The PDK used here is IHP SG13G2 with a modified .lib file: the timing, capacitance and power values were changed, while the .lef, .gds and wire RC files are unchanged. All results below are for the modified .lib, and differ from what the original PDK gives.

## src/rtl/rp_capture_pkg.sv

```systemverilog
// Shared definitions for the RP output capture/isolation stage.
//   cap_state_t    : coupling state of the capture stage
//   settle_cnt_w() : settle counter width for a given settle interval
//   RECONFIG_CNT_W : width of the completed-episode counter
package rp_capture_pkg;

   typedef enum logic [1:0] {
      COUPLED   = 2'd0,
      DECOUPLED = 2'd1,
      SETTLE    = 2'd2
   } cap_state_t;

   localparam int RECONFIG_CNT_W = 8;

   // ceil(log2(settle_cycles+1)), never less than one bit
   function automatic int settle_cnt_w(input int settle_cycles);
      int w;
      w = $clog2(settle_cycles + 1);
      if (w < 1) w = 1;
      return w;
   endfunction

endpackage

```

## src/rtl/rp_settle_timer.sv

```systemverilog
// Settle interval down-counter.
//   gclk  : clock
//   rst   : synchronous active-high reset (count -> 0)
//   load  : load SETTLE_CYCLES-1
//   clear : force count to 0 (takes priority over load)
//   dec   : decrement; the count never wraps below zero
//   zero  : count is zero
module rp_settle_timer
   import rp_capture_pkg::*;
#(
   parameter int SETTLE_CYCLES = 16
) (
   input  logic gclk,
   input  logic rst,
   input  logic load,
   input  logic clear,
   input  logic dec,
   output logic zero
);

   localparam int CNT_W = settle_cnt_w(SETTLE_CYCLES);
   localparam logic [CNT_W-1:0] LOAD_VAL =
      (SETTLE_CYCLES > 0) ? CNT_W'(SETTLE_CYCLES - 1) : '0;

   logic [CNT_W-1:0] cnt;

   always_ff @(posedge gclk) begin
      if (rst)
         cnt <= '0;
      else if (clear)
         cnt <= '0;
      else if (load)
         cnt <= LOAD_VAL;
      else if (dec && (cnt != '0))
         cnt <= cnt - 1'b1;
   end

   assign zero = (cnt == '0);

endmodule

```

## src/rtl/rp_output_capture.sv

```systemverilog
// Static-side capture and isolation of reconfigurable-partition outputs.
//
// state     | meaning
// ----------|-------------------------------------------------------------
// COUPLED   | enabled channels register rp_data every cycle
// DECOUPLED | RP isolated; outputs hold (or SAFE_VALUE); waiting for req low
// SETTLE    | still isolated; settle timer runs down before re-coupling
//
// Ports:
//   gclk, rst       : clock, synchronous active-high reset
//   decouple_req    : level isolation request from the reconfig controller
//   ch_en           : per-channel capture enable (COUPLED only)
//   rp_data         : RP outputs, channel i at [i*CH_W +: CH_W]
//   out_data        : registered outputs to static logic
//   decouple_ack    : high while isolated (DECOUPLED or SETTLE)
//   reconfig_count  : saturating count of completed decouple episodes
module rp_output_capture
   import rp_capture_pkg::*;
#(
   parameter int              NUM_CH        = 2,
   parameter int              CH_W          = 4,
   parameter int              SETTLE_CYCLES = 16,
   parameter int              HOLD_MODE     = 1,
   parameter logic [CH_W-1:0] SAFE_VALUE    = '0
) (
   input  logic                      gclk,
   input  logic                      rst,
   input  logic                      decouple_req,
   input  logic [NUM_CH-1:0]         ch_en,
   input  logic [NUM_CH*CH_W-1:0]    rp_data,
   output logic [NUM_CH*CH_W-1:0]    out_data,
   output logic                      decouple_ack,
   output logic [RECONFIG_CNT_W-1:0] reconfig_count
);

   cap_state_t state, state_nxt;
   logic       t_load, t_clear, t_dec, t_zero;
   logic       recouple;
   logic       capture_go;
   logic       safe_load;
   logic [NUM_CH*CH_W-1:0] out_nxt;

   rp_settle_timer #(
      .SETTLE_CYCLES (SETTLE_CYCLES)
   ) u_settle_timer (
      .gclk  (gclk),
      .rst   (rst),
      .load  (t_load),
      .clear (t_clear),
      .dec   (t_dec),
      .zero  (t_zero)
   );

   always_ff @(posedge gclk) begin
      if (rst)
         state <= COUPLED;
      else
         state <= state_nxt;
   end

   always_comb begin
      state_nxt = state;
      t_load    = 1'b0;
      t_clear   = 1'b0;
      t_dec     = 1'b0;
      recouple  = 1'b0;
      case (state)
         COUPLED: begin
            if (decouple_req)
               state_nxt = DECOUPLED;
         end
         DECOUPLED: begin
            if (!decouple_req) begin
               if (SETTLE_CYCLES == 0) begin
                  state_nxt = COUPLED;
                  recouple  = 1'b1;
               end else begin
                  state_nxt = SETTLE;
                  t_load    = 1'b1;
               end
            end
         end
         SETTLE: begin
            // A new request restarts the whole settle interval later on.
            if (decouple_req) begin
               state_nxt = DECOUPLED;
               t_clear   = 1'b1;
            end else if (t_zero) begin
               state_nxt = COUPLED;
               recouple  = 1'b1;
            end else begin
               t_dec = 1'b1;
            end
         end
         default: state_nxt = COUPLED;
      endcase
   end

   // The request edge itself must not capture: isolation is effective at
   // the same edge that moves the state to DECOUPLED.
   assign capture_go = (state == COUPLED) && !decouple_req;
   assign safe_load  = (state == COUPLED) && decouple_req && (HOLD_MODE == 0);

   for (genvar i = 0; i < NUM_CH; i++) begin : g_ch
      assign out_nxt[i*CH_W +: CH_W] =
         safe_load                ? SAFE_VALUE :
         (capture_go && ch_en[i]) ? rp_data[i*CH_W +: CH_W] :
                                    out_data[i*CH_W +: CH_W];
   end

   always_ff @(posedge gclk) begin
      if (rst)
         out_data <= '0;
      else
         out_data <= out_nxt;
   end

   always_ff @(posedge gclk) begin
      if (rst)
         reconfig_count <= '0;
      else if (recouple && (reconfig_count != '1))
         reconfig_count <= reconfig_count + 1'b1;
   end

   assign decouple_ack = (state != COUPLED);

endmodule
```

## config.mk

```make
export PLATFORM = ihp-sg13g2
export DESIGN_NAME = rp_output_capture
export DESIGN_NICKNAME = d
export VERILOG_FILES = /design/src/rtl/rp_capture_pkg.sv /design/src/rtl/rp_settle_timer.sv /design/src/rtl/rp_output_capture.sv
export SDC_FILE = /design/constraint.sdc
export NUM_CORES = 1
export LEC_CHECK = 0
export BUFFER_PORTS_ARGS = -buffer_cell sg13g2_buf_1
export CORE_UTILIZATION = 40
export DETAILED_ROUTE_END_ITERATION = 10
export GPL_TIMING_DRIVEN = 1
export HOLD_SLACK_MARGIN = 0.06
export LIB_FILES = /design/modified/sg13g2_stdcell_typ_1p20V_25C.lib
export SETUP_SLACK_MARGIN = 0.4
export SLEW_MARGIN = 40
export SYNTH_ARGS = -nofsm -noshare
export SYNTH_HDL_FRONTEND = slang
export SYNTH_SLANG_ARGS = --single-unit
export TNS_END_PERCENT = 50
```

## constraint.sdc

```tcl
create_clock -name gclk -period 1.9 [get_ports gclk]
set_input_delay 0.095 -clock gclk [delete_from_list [all_inputs] [get_ports gclk]]
set_output_delay 0.095 -clock gclk [all_outputs]
set_load 0.01 [all_outputs]
```

## ihp-sg13g2_excerpts/config.mk

```make
# Excerpt of ihp-sg13g2/config.mk
# A value set with ?= is a default, which the design's own settings replace.
export DONT_USE_CELLS += \
sg13g2_lgcp_1 \
sg13g2_sighold \
sg13g2_slgcp_1 \
sg13g2_dfrbp_2
export IO_PLACER_V ?= Metal2
export IO_PLACER_H ?= Metal3
export MIN_ROUTING_LAYER    ?= Metal2
export MAX_ROUTING_LAYER    ?= Metal5
```

## ihp-sg13g2_excerpts/tech.lef

```lef
# Excerpt of ihp-sg13g2/lef/sg13g2_tech.lef
LAYER Metal1
  TYPE ROUTING ;
  DIRECTION HORIZONTAL ;
  PITCH 0.42 ;
  WIDTH 0.16 ;
END Metal1
LAYER Metal2
  TYPE ROUTING ;
  DIRECTION VERTICAL ;
  PITCH 0.48 ;
  WIDTH 0.20 ;
END Metal2
LAYER Metal3
  TYPE ROUTING ;
  DIRECTION HORIZONTAL ;
  PITCH 0.42 ;
  WIDTH 0.20 ;
END Metal3
LAYER Metal4
  TYPE ROUTING ;
  DIRECTION VERTICAL ;
  PITCH 0.48 ;
  WIDTH 0.20 ;
END Metal4
LAYER Metal5
  TYPE ROUTING ;
  DIRECTION HORIZONTAL ;
  PITCH 0.42 ;
  WIDTH 0.20 ;
END Metal5
# Excerpt of ihp-sg13g2/lef/sg13g2_stdcell.lef
SITE CoreSite
  CLASS CORE ;
  SIZE 0.48 BY 3.78 ;
END CoreSite
```

## ihp-sg13g2_excerpts/setRC.tcl

```tcl
# Excerpt of ihp-sg13g2/setRC.tcl
# Resistance in kohm and capacitance in pF, per um of wire. Final timing uses extracted values instead.
set_layer_rc -layer Metal2 -resistance 2.53519E-03 -capacitance 1.69121E-04
set_layer_rc -layer Metal3 -resistance 1.54329E-03 -capacitance 1.82832E-04
set_layer_rc -layer Metal4 -resistance 6.31424E-04 -capacitance 1.66454E-04
set_layer_rc -layer Metal5 -resistance 6.84051E-04 -capacitance 8.57431E-05
set_wire_rc -signal -resistance 2.07259E-03 -capacitance 1.73072E-04
set_wire_rc -clock -resistance 2.48603E-03 -capacitance 1.44812E-04
```

## ihp-sg13g2_excerpts/modified/cells.lib

```liberty
/* modified .lib (not the original values) */
/* Excerpt of the modified library that the flow read. It holds, for a selection of cell families,
   the type with the most total area after synthesis of run 1. It also covers part of the worst
   setup path after synthesis of run 1. Some of that path's arcs have their delay table, with only
   the index points near the path's slews and loads. Where several tables fit an arc's edges, the
   slowest sets its delay; tables that set no delay on this path are left out. Further tables are
   examples, with their first few index points only. Everything else is left out. */
/* /design/modified/sg13g2_stdcell_typ_1p20V_25C.lib (modified) */
library (sg13g2_stdcell_typ_1p20V_25C) {
  delay_model : table_lookup;
  capacitive_load_unit (1,pf);
  leakage_power_unit : "1pW";
  time_unit : "1ns";
  voltage_unit : "1V";
  nom_voltage : 1.2;
  power_lut_template (POWER_7x7ds1) {
    variable_1 : input_transition_time;
    variable_2 : total_output_net_capacitance;
  }
  lu_table_template (TIMING_DELAY_7x7ds1) {
    variable_1 : input_net_transition;
    variable_2 : total_output_net_capacitance;
  }
  power_lut_template (passive_POWER_7x1ds1) {
    variable_1 : input_transition_time;
  }
  cell (sg13g2_a21oi_1) {
    area : 9.072;
    cell_leakage_power : 301.075;
    pin (Y) {
      direction : "output";
      function : "!((A1*A2)+B1)";
      max_capacitance : 0.3;
      timing () {
        related_pin : "A1";
        timing_sense : negative_unate;
        timing_type : combinational;
        cell_rise (TIMING_DELAY_7x7ds1) {
          index_1 ("0.0186, 0.0966");
          index_2 ("0.001, 0.0234");
          values ( \
            "0.0614524, 0.234101", \
            "0.0951686, 0.276622" \
          );
        }
      }
      internal_power () {
        related_pin : "B1";
        rise_power (POWER_7x7ds1) {
          index_1 ("0.0186, 0.0966, 0.174");
          index_2 ("0.001, 0.0234, 0.039");
          values ( \
            "0.00141106, 0.0016926, 0.00166662", \
            "0.00137366, 0.00153601, 0.00156623", \
            "0.00147055, 0.00148784, 0.00152528" \
          );
        }
      }
    }
    pin (A1) {
      direction : "input";
      capacitance : 0.00322489;
    }
    pin (A2) {
      direction : "input";
      capacitance : 0.00326295;
    }
    pin (B1) {
      direction : "input";
      capacitance : 0.00307977;
    }
  }
  cell (sg13g2_and2_1) {
    area : 9.072;
    cell_leakage_power : 294.485;
    pin (X) {
      direction : "output";
      function : "(A*B)";
      max_capacitance : 0.3;
      timing () {
        related_pin : "A";
        timing_sense : positive_unate;
        timing_type : combinational;
        cell_rise (TIMING_DELAY_7x7ds1) {
          index_1 ("0.0186, 0.0966");
          index_2 ("0.001, 0.0234");
          values ( \
            "0.0556899, 0.113469", \
            "0.0827292, 0.141326" \
          );
        }
      }
    }
    pin (A) {
      direction : "input";
      capacitance : 0.00188149;
    }
    pin (B) {
      direction : "input";
      capacitance : 0.00187673;
    }
  }
  cell (sg13g2_buf_2) {
    area : 9.072;
    cell_leakage_power : 392.137;
    pin (X) {
      direction : "output";
      function : "A";
      max_capacitance : 0.6;
    }
    pin (A) {
      direction : "input";
      capacitance : 0.00188587;
    }
  }
  cell (sg13g2_buf_8) {
    area : 23.5872;
    pin (X) {
      direction : "output";
      function : "A";
      max_capacitance : 2.4;
      timing () {
        related_pin : "A";
        timing_sense : positive_unate;
        timing_type : combinational;
        cell_fall (TIMING_DELAY_7x7ds1) {
          index_1 ("0.0186, 0.0966, 0.174");
          index_2 ("0.001, 0.1872");
          values ( \
            "0.0498022, 0.101581", \
            "0.0791564, 0.131891", \
            "0.0987002, 0.153145" \
          );
        }
      }
    }
    pin (A) {
      direction : "input";
      capacitance : 0.00616736;
    }
  }
  cell (sg13g2_dfrbpq_1) {
    area : 48.9888;
    cell_leakage_power : 730.038;
    pin (Q) {
      direction : "output";
      function : "IQ";
      max_capacitance : 0.3;
      timing () {
        related_pin : "CLK";
        timing_sense : non_unate;
        timing_type : rising_edge;
        cell_fall (TIMING_DELAY_7x7ds1) {
          index_1 ("0.0186, 0.0966, 0.174");
          index_2 ("0.001, 0.0234, 0.039");
          values ( \
            "0.186685, 0.253033, 0.294915", \
            "0.232192, 0.298692, 0.34074", \
            "0.262784, 0.329249, 0.371251" \
          );
        }
      }
    }
    pin (CLK) {
      direction : "input";
      capacitance : 0.00232653;
      internal_power () {
        rise_power (passive_POWER_7x1ds1) {
          index_1 ("0.0186, 0.0966");
          values ( \
            "0.00718042, 0.00692933" \
          );
        }
      }
    }
    pin (D) {
      direction : "input";
      capacitance : 0.00119248;
    }
    pin (RESET_B) {
      direction : "input";
      capacitance : 0.00427279;
    }
    ff (IQ,IQN) {
      clear : "RESET_B'";
      clocked_on : "CLK";
      next_state : "D";
    }
  }
  cell (sg13g2_inv_1) {
    area : 5.4432;
    cell_leakage_power : 108.996;
    pin (Y) {
      direction : "output";
      function : "!(A)";
      max_capacitance : 0.3;
      timing () {
        related_pin : "A";
        timing_sense : negative_unate;
        timing_type : combinational;
        cell_rise (TIMING_DELAY_7x7ds1) {
          index_1 ("0.0186, 0.0966, 0.174");
          index_2 ("0.001, 0.0234");
          values ( \
            "0.0224155, 0.0925376", \
            "0.0434184, 0.138843", \
            "0.0539106, 0.175523" \
          );
        }
      }
    }
    pin (A) {
      direction : "input";
      capacitance : 0.00212191;
    }
  }
  cell (sg13g2_mux2_1) {
    area : 18.144;
    cell_leakage_power : 307.924;
    pin (X) {
      direction : "output";
      function : "(!S*A0)+(S*A1)";
      max_capacitance : 0.3;
      timing () {
        related_pin : "S";
        timing_sense : negative_unate;
        timing_type : combinational;
        when : "(A0 * !A1)";
        cell_fall (TIMING_DELAY_7x7ds1) {
          index_1 ("0.174, 0.3294");
          index_2 ("0.001, 0.0234, 0.039");
          values ( \
            "0.146882, 0.196956, 0.224619", \
            "0.170074, 0.22022, 0.247806" \
          );
        }
      }
      internal_power () {
        related_pin : "S";
        rise_power (POWER_7x7ds1) {
          index_1 ("0.0186, 0.0966");
          index_2 ("0.001, 0.0234, 0.039");
          values ( \
            "0.00744295, 0.00775504, 0.00777759", \
            "0.00736805, 0.00766432, 0.00771221" \
          );
        }
      }
    }
    pin (A0) {
      direction : "input";
      capacitance : 0.00258591;
    }
    pin (A1) {
      direction : "input";
      capacitance : 0.00268269;
    }
    pin (S) {
      direction : "input";
      capacitance : 0.00469679;
    }
  }
  cell (sg13g2_nand2_1) {
    area : 7.2576;
    cell_leakage_power : 147.055;
    pin (Y) {
      direction : "output";
      function : "!(A*B)";
      max_capacitance : 0.3;
      timing () {
        related_pin : "A";
        timing_sense : negative_unate;
        timing_type : combinational;
        cell_rise (TIMING_DELAY_7x7ds1) {
          index_1 ("0.0186, 0.0966");
          index_2 ("0.001, 0.0234, 0.039");
          values ( \
            "0.0265801, 0.101627, 0.152212", \
            "0.0511356, 0.15153, 0.20392" \
          );
        }
      }
    }
    pin (A) {
      direction : "input";
      capacitance : 0.00282821;
    }
    pin (B) {
      direction : "input";
      capacitance : 0.00291856;
    }
  }
  cell (sg13g2_nor2_1) {
    area : 7.2576;
    cell_leakage_power : 213.113;
    pin (Y) {
      direction : "output";
      function : "!(A+B)";
      max_capacitance : 0.3;
    }
    pin (A) {
      direction : "input";
      capacitance : 0.00249336;
    }
    pin (B) {
      direction : "input";
      capacitance : 0.00239363;
    }
  }
  cell (sg13g2_nor4_1) {
    area : 10.8864;
    pin (Y) {
      direction : "output";
      function : "!(A+B+C+D)";
      max_capacitance : 0.3;
      timing () {
        related_pin : "C";
        timing_sense : negative_unate;
        timing_type : combinational;
        cell_rise (TIMING_DELAY_7x7ds1) {
          index_1 ("0.0186, 0.0966, 0.174");
          index_2 ("0.001, 0.0234");
          values ( \
            "0.116181, 0.433812", \
            "0.144664, 0.464561", \
            "0.164871, 0.493693" \
          );
        }
      }
    }
    pin (A) {
      direction : "input";
      capacitance : 0.00244913;
    }
    pin (B) {
      direction : "input";
      capacitance : 0.00246246;
    }
    pin (C) {
      direction : "input";
      capacitance : 0.00243731;
    }
    pin (D) {
      direction : "input";
      capacitance : 0.00232272;
    }
  }
  cell (sg13g2_o21ai_1) {
    area : 9.072;
    cell_leakage_power : 159.566;
    pin (Y) {
      direction : "output";
      function : "!((A1+A2)*B1)";
      max_capacitance : 0.3;
      timing () {
        related_pin : "A1";
        timing_sense : negative_unate;
        timing_type : combinational;
        cell_rise (TIMING_DELAY_7x7ds1) {
          index_1 ("0.0186, 0.0966");
          index_2 ("0.001, 0.0234, 0.039");
          values ( \
            "0.0561469, 0.187847, 0.278027", \
            "0.0800926, 0.215067, 0.305484" \
          );
        }
      }
    }
    pin (A1) {
      direction : "input";
      capacitance : 0.00269724;
    }
    pin (A2) {
      direction : "input";
      capacitance : 0.00267248;
    }
    pin (B1) {
      direction : "input";
      capacitance : 0.0025677;
    }
  }
  cell (sg13g2_or4_1) {
    area : 14.5152;
    cell_leakage_power : 326.407;
    pin (X) {
      direction : "output";
      function : "(A+B+C+D)";
      max_capacitance : 0.3;
      timing () {
        related_pin : "A";
        timing_sense : positive_unate;
        timing_type : combinational;
        cell_fall (TIMING_DELAY_7x7ds1) {
          index_1 ("0.0186, 0.0966, 0.174");
          index_2 ("0.001, 0.0234");
          values ( \
            "0.190051, 0.278758", \
            "0.21676, 0.305445", \
            "0.236027, 0.32535" \
          );
        }
      }
    }
    pin (A) {
      direction : "input";
      capacitance : 0.00256197;
    }
    pin (B) {
      direction : "input";
      capacitance : 0.00247218;
    }
    pin (C) {
      direction : "input";
      capacitance : 0.00243975;
    }
    pin (D) {
      direction : "input";
      capacitance : 0.00235847;
    }
  }
  cell (sg13g2_tiehi) {
    area : 7.2576;
    cell_leakage_power : 149.811;
    pin (L_HI) {
      direction : "output";
      function : "1";
    }
  }
}
```

The following results are with the modified .lib, not the original.
== Word-level counts from Yosys, hierarchy flattened ==
Index checks and enable logic that the tools add are counted.

* Bits in registers: 23
* Input bits: 13
* Logic and storage cells: 45

* $add $sub $neg: 2
* Equality and inequality tests: 6
* Multiplexer cells: 17
* Reduce and logical (&&, ||, !) cells: 14

{| class="wikitable"
|+ Operators with widths
! kind !! number
|-
| 1-bit two-way mux || 10
|-
| 8-bit by 1-bit adder with 8-bit output, second input constant || 1
|-
| 2-bit two-way mux || 4
|-
| 4-bit two-way mux || 2
|-
| 8-bit != test, second input constant || 1
|-
| 2-bit one-hot mux with 3 select lines || 1
|-
| 1-bit logical AND || 5
|-
| 5-bit zero test || 1
|-
| 5-bit nonzero test || 1
|-
| 5-bit by 1-bit subtractor with 5-bit output, second input constant || 1
|-
| 2-bit != test, second input constant || 2
|-
| 2-bit nonzero test || 2
|-
| 3-bit != test, second input constant || 1
|-
| 3-bit AND reduction || 1
|-
| 3-bit OR reduction || 1
|-
| 2-bit by 1-bit equality test with 1-bit output, second input constant || 1
|-
| 2-bit equality test, second input constant || 1
|-
| 2-bit zero test || 1
|-
| 2-bit OR reduction || 1
|-
| 1-bit zero test || 1
|}

== Depth between registers and ports, before layout ==
Gate-level depths: netlist of run 1.

* Depth after elaboration: 7
* Depth in mapped cells: 5
* Gate-level depth less buffers: 4

== By module ==
A second synthesis of run 1 with hierarchy kept.

* Cells, all modules: 125
* Area, all modules: 2066.6 µm²

{| class="wikitable"
|+ Modules (own cells, without submodules)
! module !! times used !! cells each !! area each (µm²) !! sequential area each (µm²)
|-
| rp_output_capture || 1 || 94 || 1576.7 || 881.8
|-
| rp_settle_timer || 1 || 31 || 489.9 || 244.9
|}

== Least setup slack after synthesis of run 1 ==
No wires, ideal clock.

* Path kind: reg-to-reg
* From: register u_settle_timer.cnt[0]
* To: register reconfig_count[3]
* Arrival time: 1.055 ns
* Required time: 1.756 ns
* Path slack: 0.701 ns
* Stages on the path, launching flop included: 6
* Buffers on the path: 1
* Path through: dfrbpq_1 > buf_8 > or4_1 > or4_1 > nor4_1 > mux2_1

* Longest elaborated chain between the ends: 5

{| class="wikitable"
|+ RTL lines
! element !! RTL line !! text
|-
| start: declaration || rp_settle_timer.sv:25 || <nowiki>logic [CNT_W-1:0] cnt;</nowiki>
|-
| start signal: assignment || rp_settle_timer.sv:35 || <nowiki>cnt <= cnt - 1'b1;</nowiki>
|-
| 5-bit zero test || rp_settle_timer.sv:38 || <nowiki>assign zero = (cnt == '0);</nowiki>
|-
| 1-bit two-way mux || rp_output_capture.sv:88 || <nowiki>end else if (t_zero) begin</nowiki>
|-
| 1-bit two-way mux || rp_output_capture.sv:85 || <nowiki>if (decouple_req) begin</nowiki>
|-
| 1-bit two-way mux || rp_output_capture.sv:67 || <nowiki>case (state)</nowiki>
|-
| 1-bit logical AND || rp_output_capture.sv:121 || <nowiki>else if (recouple && (reconfig_count != '1))</nowiki>
|-
| end signal: assignment || rp_output_capture.sv:122 || <nowiki>reconfig_count <= reconfig_count + 1'b1;</nowiki>
|-
| end: declaration || rp_output_capture.sv:33 || <nowiki>output logic [RECONFIG_CNT_W-1:0] reconfig_count</nowiki>
|}

Every way passes these cells.
A chain may end at the register's enable or synchronous reset.

== Worst setup path in the final report of run 1 ==
* From: register u_settle_timer.cnt[0]
* To: register reconfig_count[6]

The elaborated chain is that of the path after synthesis.

== Cells and area after synthesis of run 1, for the excerpt's cell types ==
{| class="wikitable"
|+ Instances and area
! library cell !! number !! area (µm²)
|-
| dfrbpq_1 || 23 || 1126.7
|-
| a21oi_1 || 18 || 163.3
|-
| mux2_1 || 6 || 108.9
|-
| nand2_1 || 14 || 101.6
|-
| nor2_1 || 10 || 72.6
|-
| nor4_1 || 4 || 43.5
|-
| or4_1 || 3 || 43.5
|-
| inv_1 || 7 || 38.1
|-
| o21ai_1 || 4 || 36.3
|-
| buf_2 || 3 || 27.2
|-
| buf_8 || 1 || 23.6
|-
| and2_1 || 2 || 18.1
|-
| tiehi || 1 || 7.3
|-
| types not in the excerpt (18) || 45 || 464.4
|-
| all cells || 141 || 2275.2
|}

== Cell delays on the worst setup path before layout of run 1 ==
No wires, ideal clock.

* Path kind: reg-to-reg
* Launch clock arrival: 0.0000 ns

{| class="wikitable"
|+ Arcs
! library cell !! timing arc !! transitions !! input slew (ns) !! fanout !! output load (pF) !! cell delay (ns) !! output arrival (ns)
|-
| dfrbpq_1 || CLK->Q || rise->fall || 0.0000 || 1 || 0.0061 || 0.1908 || 0.1908
|-
| buf_8 || A->X || fall->fall || 0.0351 || 7 || 0.0180 || 0.0608 || 0.2516
|-
| or4_1 || A->X || fall->fall || 0.0181 || 3 || 0.0094 || 0.2233 || 0.4749
|-
| or4_1 || C->X || fall->fall || 0.0639 || 6 || 0.0150 || 0.2401 || 0.7150
|-
| nor4_1 || C->Y || fall->rise || 0.0819 || 1 || 0.0047 || 0.1926 || 0.9077
|-
| mux2_1 || S->X || rise->fall || 0.1743 || 1 || 0.0012 || 0.1474 || 1.0550
|}

* Arrival time: 1.0550 ns
* Required time: 1.7561 ns
* Path slack: 0.7010 ns

The following results are with the modified .lib, not the original.
==> results of run 1 <==
[power breakdown]
part           switching [mW]  internal [mW]  total, mW
registers             0.00763          0.437      0.445
logic                  0.0372         0.0215     0.0587
clock network          0.0920         0.0880      0.180
[through the flow]
step / std cells / worst slack (ns) / instance area [µm²]
2_1_floorplan: 163 / 0.701 / 2430
3_3_place_gp: 191 / 0.643 / 2610
6_report: 197 / 0.580 / 2700
5_1_grt: 197 / 0.475 / 2700
3_5_place_dp: 191 / 0.605 / 2610
4_1_cts: 197 / 0.591 / 2700
[registers in the layout, indices dropped and copies added (netlist names)]
name / count
reconfig_count: 8
u_settle_timer.cnt: 5
state: 2
out_data: 8
[layout make-up]
class | instances | area (µm²)
timing repair buffer | 36 | 261
clock buffer | 6 | 87.1
multi-input combinational | 102 | 1020
tie | 23 | 167
fill | 325 | 2680
sequential | 23 | 1130
inverter | 7 | 38.1
[how the worst min path moves through the flow]
stage          startpoint     endpoint  slack (ns)  cells after the start
2_1_floorplan  rp_data[0]  out_data[0]        0.24                      2
6_report              rst     state[1]        0.12                      2
4_1_cts               rst     state[1]        0.12                      2
3_3_place_gp          rst     state[1]        0.27                      2
5_1_grt               rst     state[1]        0.13                      2
3_5_place_dp          rst     state[1]        0.28                      2
[layer usage]
metal / vias to the layer above / wire [µm] / GRT usage [%] / part of all wire (%)
Metal1: 602 / - / - / -
Metal2: 475 / 2180 / 13.0 / 56
Metal3: 20 / 1650 / 7.34 / 42
Metal4: 0 / 63 / 0 / 1.6
Metal5: - / 0 / 0 / 0
[synthesized netlist by cell type, types with 2 or more instances]
library cell  number  area share, %
and2_1             2           0.80
nor2b_1            4            1.6
mux2_1             6            4.8
a21oi_1           18            7.2
inv_1              7            1.7
o21ai_1            4            1.6
nand3_1           11            4.4
buf_1              3           0.96
nor4_1             4            1.9
nor3_1             8            3.2
nand2b_1           3            1.2
dfrbpq_1          23             50
nor2_1            10            3.2
buf_2              3            1.2
or2_1              3            1.2
or4_1              3            1.9
nand4_1            2           0.96
nand2_1           14            4.5
[critical path, cell delays in order, from the launching register on]
cell and delay, ns:
dfrbpq_1 0.26, or4_1 0.26, nor4_2 0.24, nand3_1 0.17, a221oi_1 0.21
[cell families after synthesis]
family | after synthesis | share of synthesized area, %
buffers and inverters | 15 | 5.50
DFF | 23 | 49.5
muxes | 6 | 4.78
AOI/OAI and AO/OA | 25 | 10.4
and+or+nand+nor | 71 | 29.4
other | 1 | 0.319
==> summary.md, run 1 <==
| Metric | Value |
|---|---|
| Worst-skew pair later-pin latency | 0.14 ns |
| Hpwl dp | 3170 µm |
| Die ar. | 0.0122 mm² |
| Post-CTS Hold Fix Bufs | 0 |
| Synth unique cells | 31 |
| Top FF cell, synth | dfrbpq_1 |
| Slew headroom | 86.5% |
| Crit path to | reconfig_count[6] |
| Setup TNS | 0 ns |
| CORE AREA | 0.00538 mm² |
| WHS | 0.124 ns |
| Setup bufs post-CTS | 0 |
| Reg-to-reg startpoint | u_settle_timer.cnt[0] |
| Clock slew at reported path FFs | 0.03 ns |
| N_diodes | 0 |
| Pwr Density | 254 mW/mm² |
| Via Count | 1,097 |
| Period utilization | 69.5% |
| N_taps | 0 |
| Initial antenna violation count | 0 |
| Commonest non-fill, non-tap cell in the layout | buf_1 |
| Crit path arrival time | 1.28 ns |
| H-tree Lvls | 2 |
| WL/cell | 19.8 µm |
| Leakage | 431 nW |
| First-pass GRT wire length | 6570 µm |
| Mapped Cells | 141 |
| Max rail drop VDD | 0.00137 V |
| DIE WIDTH | 110 µm |
| Worst-case reg-to-reg path depth | 4 |
| Max-fanout violation count | 0 |
| Mapped Avg Cell Area | 16.1 µm² |
| Top Ports | 30 |
| Antenna Nets Post-Route | 0 |
| RSZ-0062 raised after global routing | false |
| Hold Vio Cnt, Final | 0 |
| Largest net degree at the start of global routing | 9 |
| Gpl congestion | 0.456 |
| Final #Nets | 211 |
| Area grow syn2layout | 18.5% |
| Post-synthesis cell area | 0.00228 mm² |
| Post-Route WL | 3890 µm |
| Via count of the first global-routing pass | 1,141 |
| Share of cells above drive strength 1 | 4.57% |
| CP required | 1.86 ns |
| CP Capture Type | register |
| Fmax | 758 MHz |
| DRC viols | 0 |
| Clock Tree Root | buf_4 |
| Maximum fanout along the worst path | 7 |
| Seq/Total Area, Yosys | 49.5% |
| Min Clock Period, post-route | 1.32 ns |
| Port Buffers | 29 |
| Starting DRC count in detailed routing | 50 |
| Die Height | 110 µm |
| Worst setup SP type | register |
| Setup CP Type | register to register |
| Power Total | 0.684 mW |
| Slew @ Worst Pin | 0.339 ns |
| CTS Sinks | 23 |
| Via density per instance | 5.57 |
| Grt total ovfl | 0 |
| Clk_skew | 0.00266 ns |
| Gr usage total | 4.90% |
| # resized after CTS | 0 |
| Max-slew violations | 0 |
| CTS tree | built |
| Reg2Reg Setup Slack | 0.58 ns |
| Final setup violating endpoints | 0 |
| Drt first pass iters | 4 |
| Outcome | complete, no violations |
| Finished Core Util | 50.1% |
| Critical path startpoint | u_settle_timer.cnt[0] |
| Rows | 19 |
| CTS Buf Count | 5 |
| Most frequent cells in the layout | buf_1, dfrbpq_1, tiehi |
| Reg-to-Reg End | reconfig_count[6] |
| Clock Tree Buf Depth | 2 |
| Maxcap violations | 0 |
| Synth Warn # | 1 |
| Hold Path Class | input pin to register |
| Synthesized flop and latch total | 23 |
| Initial core utilization | 42.3% |
Power figures use the tool's default switching activity.
==> run 2, diff against run 1 <==
==> constraint.sdc (replaced) <==
create_clock -name gclk -period 1.1 [get_ports gclk]
set_input_delay 0.055 -clock gclk [delete_from_list [all_inputs] [get_ports gclk]]
set_output_delay 0.055 -clock gclk [all_outputs]
set_load 0.01 [all_outputs]
The following results are with the modified .lib, not the original.
==> run 2 against run 1 <==
  * The flow now finishes with violations (negative setup slack)
  * Power rose by 83%
  * Via count rose by 14%
  * Sequential share of layout area fell by 6.2 points
  * Final cell count rose by 16%
  * Clock power rose by 80%
  * Count of clock-buffer cells in the layout rose by 1
  * Combinational power rose to 2.7 times the previous value
  * Critical path depth rose by 1
  * Utilization rose by 9.0 points
==> summary.md, run 2 (same netlist as run 1, synthesis figures left out) <==
| Metric | Value |
|---|---|
| Via density per instance | 5.48 (-1.6%) |
| CTS tree | built |
| Max rail drop VDD | 0.00266 V (+93%) |
| Max-slew violations | 0 (unchanged) |
| N_diodes | 0 (unchanged) |
| Starting DRC count in detailed routing | 90 (+80%) |
| Leakage | 366 nW (-15%) |
| Metal2 wire length | 2730 µm (+25%) |
| Clk_skew | 0.000755 ns (-0.00190 ns) |
| Sequential power share | 61.2% (-3.8 points) |
| Final #Nets | 241 (+14%) |
| Antenna Nets Post-Route | 0 (unchanged) |
| Non-Filler Instances | 228 (+16%) |
| Rows | 19 (unchanged) |
| Period utilization | 111% (+41 points) |
| Largest net degree at the start of global routing | 9 (unchanged) |
| Pwr Density | 392 mW/mm² (+55%) |
| Metal3 WL | 2040 µm (+24%) |
| Hpwl dp | 3480 µm (+9.9%) |
| Worst setup SP type | register |
| CTS Sinks | 23 (unchanged) |
| Clock Tree Root | buf_4 |
| Die Height | 110 µm (unchanged) |
| Sw frac | 21.4% (+1.4 points) |
| WL/cell | 21.2 µm (+7.5%) |
| CP Capture Type | register |
| CTS Buf Count | 5 (unchanged) |
| Switching Power | 0.267 mW (+95%) |
| Maximum fanout along the worst path | 2 (-5) |
| Fill cells | 299 (-8.0%) |
| Share of cells above drive strength 1 | 23.7% (+19 points) |
| Die ar. | 0.0122 mm² (unchanged) |
| H-tree Lvls | 2 (unchanged) |
| Top Ports | 30 (unchanged) |
| Worst-skew pair later-pin latency | 0.14 ns (about the same) |
| Hold Vio Cnt, Final | 0 (unchanged) |
| Max-fanout violation count | 0 (unchanged) |
| Area grow syn2layout | 39.9% |
| Power Total | 1.25 mW (+83%) |
| Most frequent cells in the layout | buf_1, tiehi, dfrbpq_1 |
| Slew headroom | 92.7% (+6.2 points) |
| Comb pwr share | 12.9% (+4.3 points) |
| N_taps | 0 (unchanged) |
| Maxcap violations | 0 (unchanged) |
| Grt total ovfl | 0 (unchanged) |
| Placed Cells | 209 (+9.4%) |
| Min Clock Period, post-route | 1.22 ns (-0.104 ns) |
| Final Cell Area | 0.00318 mm² (+18%) |
| Commonest non-fill, non-tap cell in the layout | buf_1 |
| DIE WIDTH | 110 µm (unchanged) |
| Crit path arrival time | 1.18 ns (-0.10 ns) |
| Largest registers | out_data (8), reconfig_count (8), u_settle_timer.cnt (5) |
| Hold Path Class | input pin to register |
| Clock power share | 26.0% (-0.4 points) |
| Clock slew at reported path FFs | 0.03 ns (about the same) |
| Port Buffers | 29 (unchanged) |
| Clock Tree Buf Depth | 2 (unchanged) |
| Via count of the first global-routing pass | 1,248 (+9.4%) |
| Setup CP Type | register to register |
| RSZ-0062 raised after global routing | true |
| Gr usage total | 5.38% (+0.48 points) |
| Initial antenna violation count | 0 (unchanged) |
| Initial core utilization | 42.3% (unchanged) |
| Reg2Reg Setup Slack | -0.12 ns (-0.70 ns) |
| Outcome | complete, but fails checks |
| Via Count | 1,249 (+14%) |
| First-pass GRT wire length | 7260 µm (+11%) |
| Fmax | 822 MHz (+8.5%) |
| DRC viols | 0 (unchanged) |
| Final setup violating endpoints | 8 (+8) |
| Post-Route WL | 4840 µm (+24%) |
| Slew @ Worst Pin | 0.184 ns (-0.155 ns) |
| Failing checks | negative setup slack |
| Detail Route Metal4 WL | 75 µm (+19%) |
| Post-place instance area | 0.00277 mm² (+6.0%) |
| CP required | 1.06 ns (-0.80 ns) |
| Post-CTS Hold Fix Bufs | 0 (unchanged) |
| Final WS setup | -0.117 ns (-0.696 ns) |
| Drt first pass iters | 4 (unchanged) |
| CORE AREA | 0.00538 mm² (unchanged) |
| Area of the multi-input gates | 0.00117 mm² (+15%) |
| Gpl congestion | 0.472 (+3.4%) |
| Storage element area | 0.00113 mm² (+0.64%) |
| P_int | 0.981 mW (+80%) |
run 2: cell types whose count changed in the layout (fill, tap and decap cells not counted), sizes merged:
cell and change:
buf +31
run 2: metrics by stage:
step	TNS, ns	worst slack (ns)	hold WS (ns)	util, %
3_5_place_dp	-0.199	-0.0445	0.258	51.5
4_1_cts	-0.145	-0.0548	0.102	55.2
5_1_grt	-0.864	-0.181	0.126	59.2
3_3_place_gp	-0.0633	-0.0219	0.251	51.5
6_report	-0.363	-0.117	0.123	59.2
2_1_floorplan	-0.152	-0.0365	0.195	-
run 2: critical path, cell delays in order, from the launching register on:
cell      delay [ns]
dfrbpq_2        0.22
or4_1           0.22
buf_2           0.07
nor4_2          0.19
nand3_1         0.13
a221oi_1        0.20
run 2: worst paths after layout:
check	from	endpoint	depth (start not counted)
setup / recovery	u_settle_timer.cnt[3]	reconfig_count[6]	5
hold / removal	rp_data[3]	out_data[3]	3
setup reg to reg	u_settle_timer.cnt[3]	reconfig_count[6]	5
hold reg to reg	out_data[3]	out_data[3]	2
run 2: cell type report:
type,count,area share (%)
Sequential cell,23,35.6
Multi-Input combinational cell,102,36.8
Timing Repair Buffer,66,18.1
Inverter,7,1.20
Clock buffer,7,2.96
Tie cell,23,5.25
run 2: what timing repair did:
| action | 4_1_cts | 5_1_grt |
|---|---|---|
| gates resized for setup | 12 | 32 |
| pin swaps | 10 | 27 |
| setup endpoints to repair | 23 | 23 |
| cloned | 0 | 0 |
| setup buffers | 5 | 7 |
run 2: power groups by stage:
| stage | combinational, mW | clock [mW] | sequential, mW |
|---|---|---|---|
| global route | 0.179 | 0.371 | 0.765 |
| global placement | 0.111 | 0 | 0.769 |
| finish | 0.161 | 0.324 | 0.764 |
| floorplan | 0.0739 | 0 | 0.774 |
| detailed placement | 0.116 | 0 | 0.770 |
| CTS | 0.123 | 0.333 | 0.763 |
run 2: metal layers:
layer   global-route usage [%]  share of wire (%)
Metal2                    14.3                 56
Metal3                    8.04                 42
Metal5                       0                  0
Metal4                       0                1.5
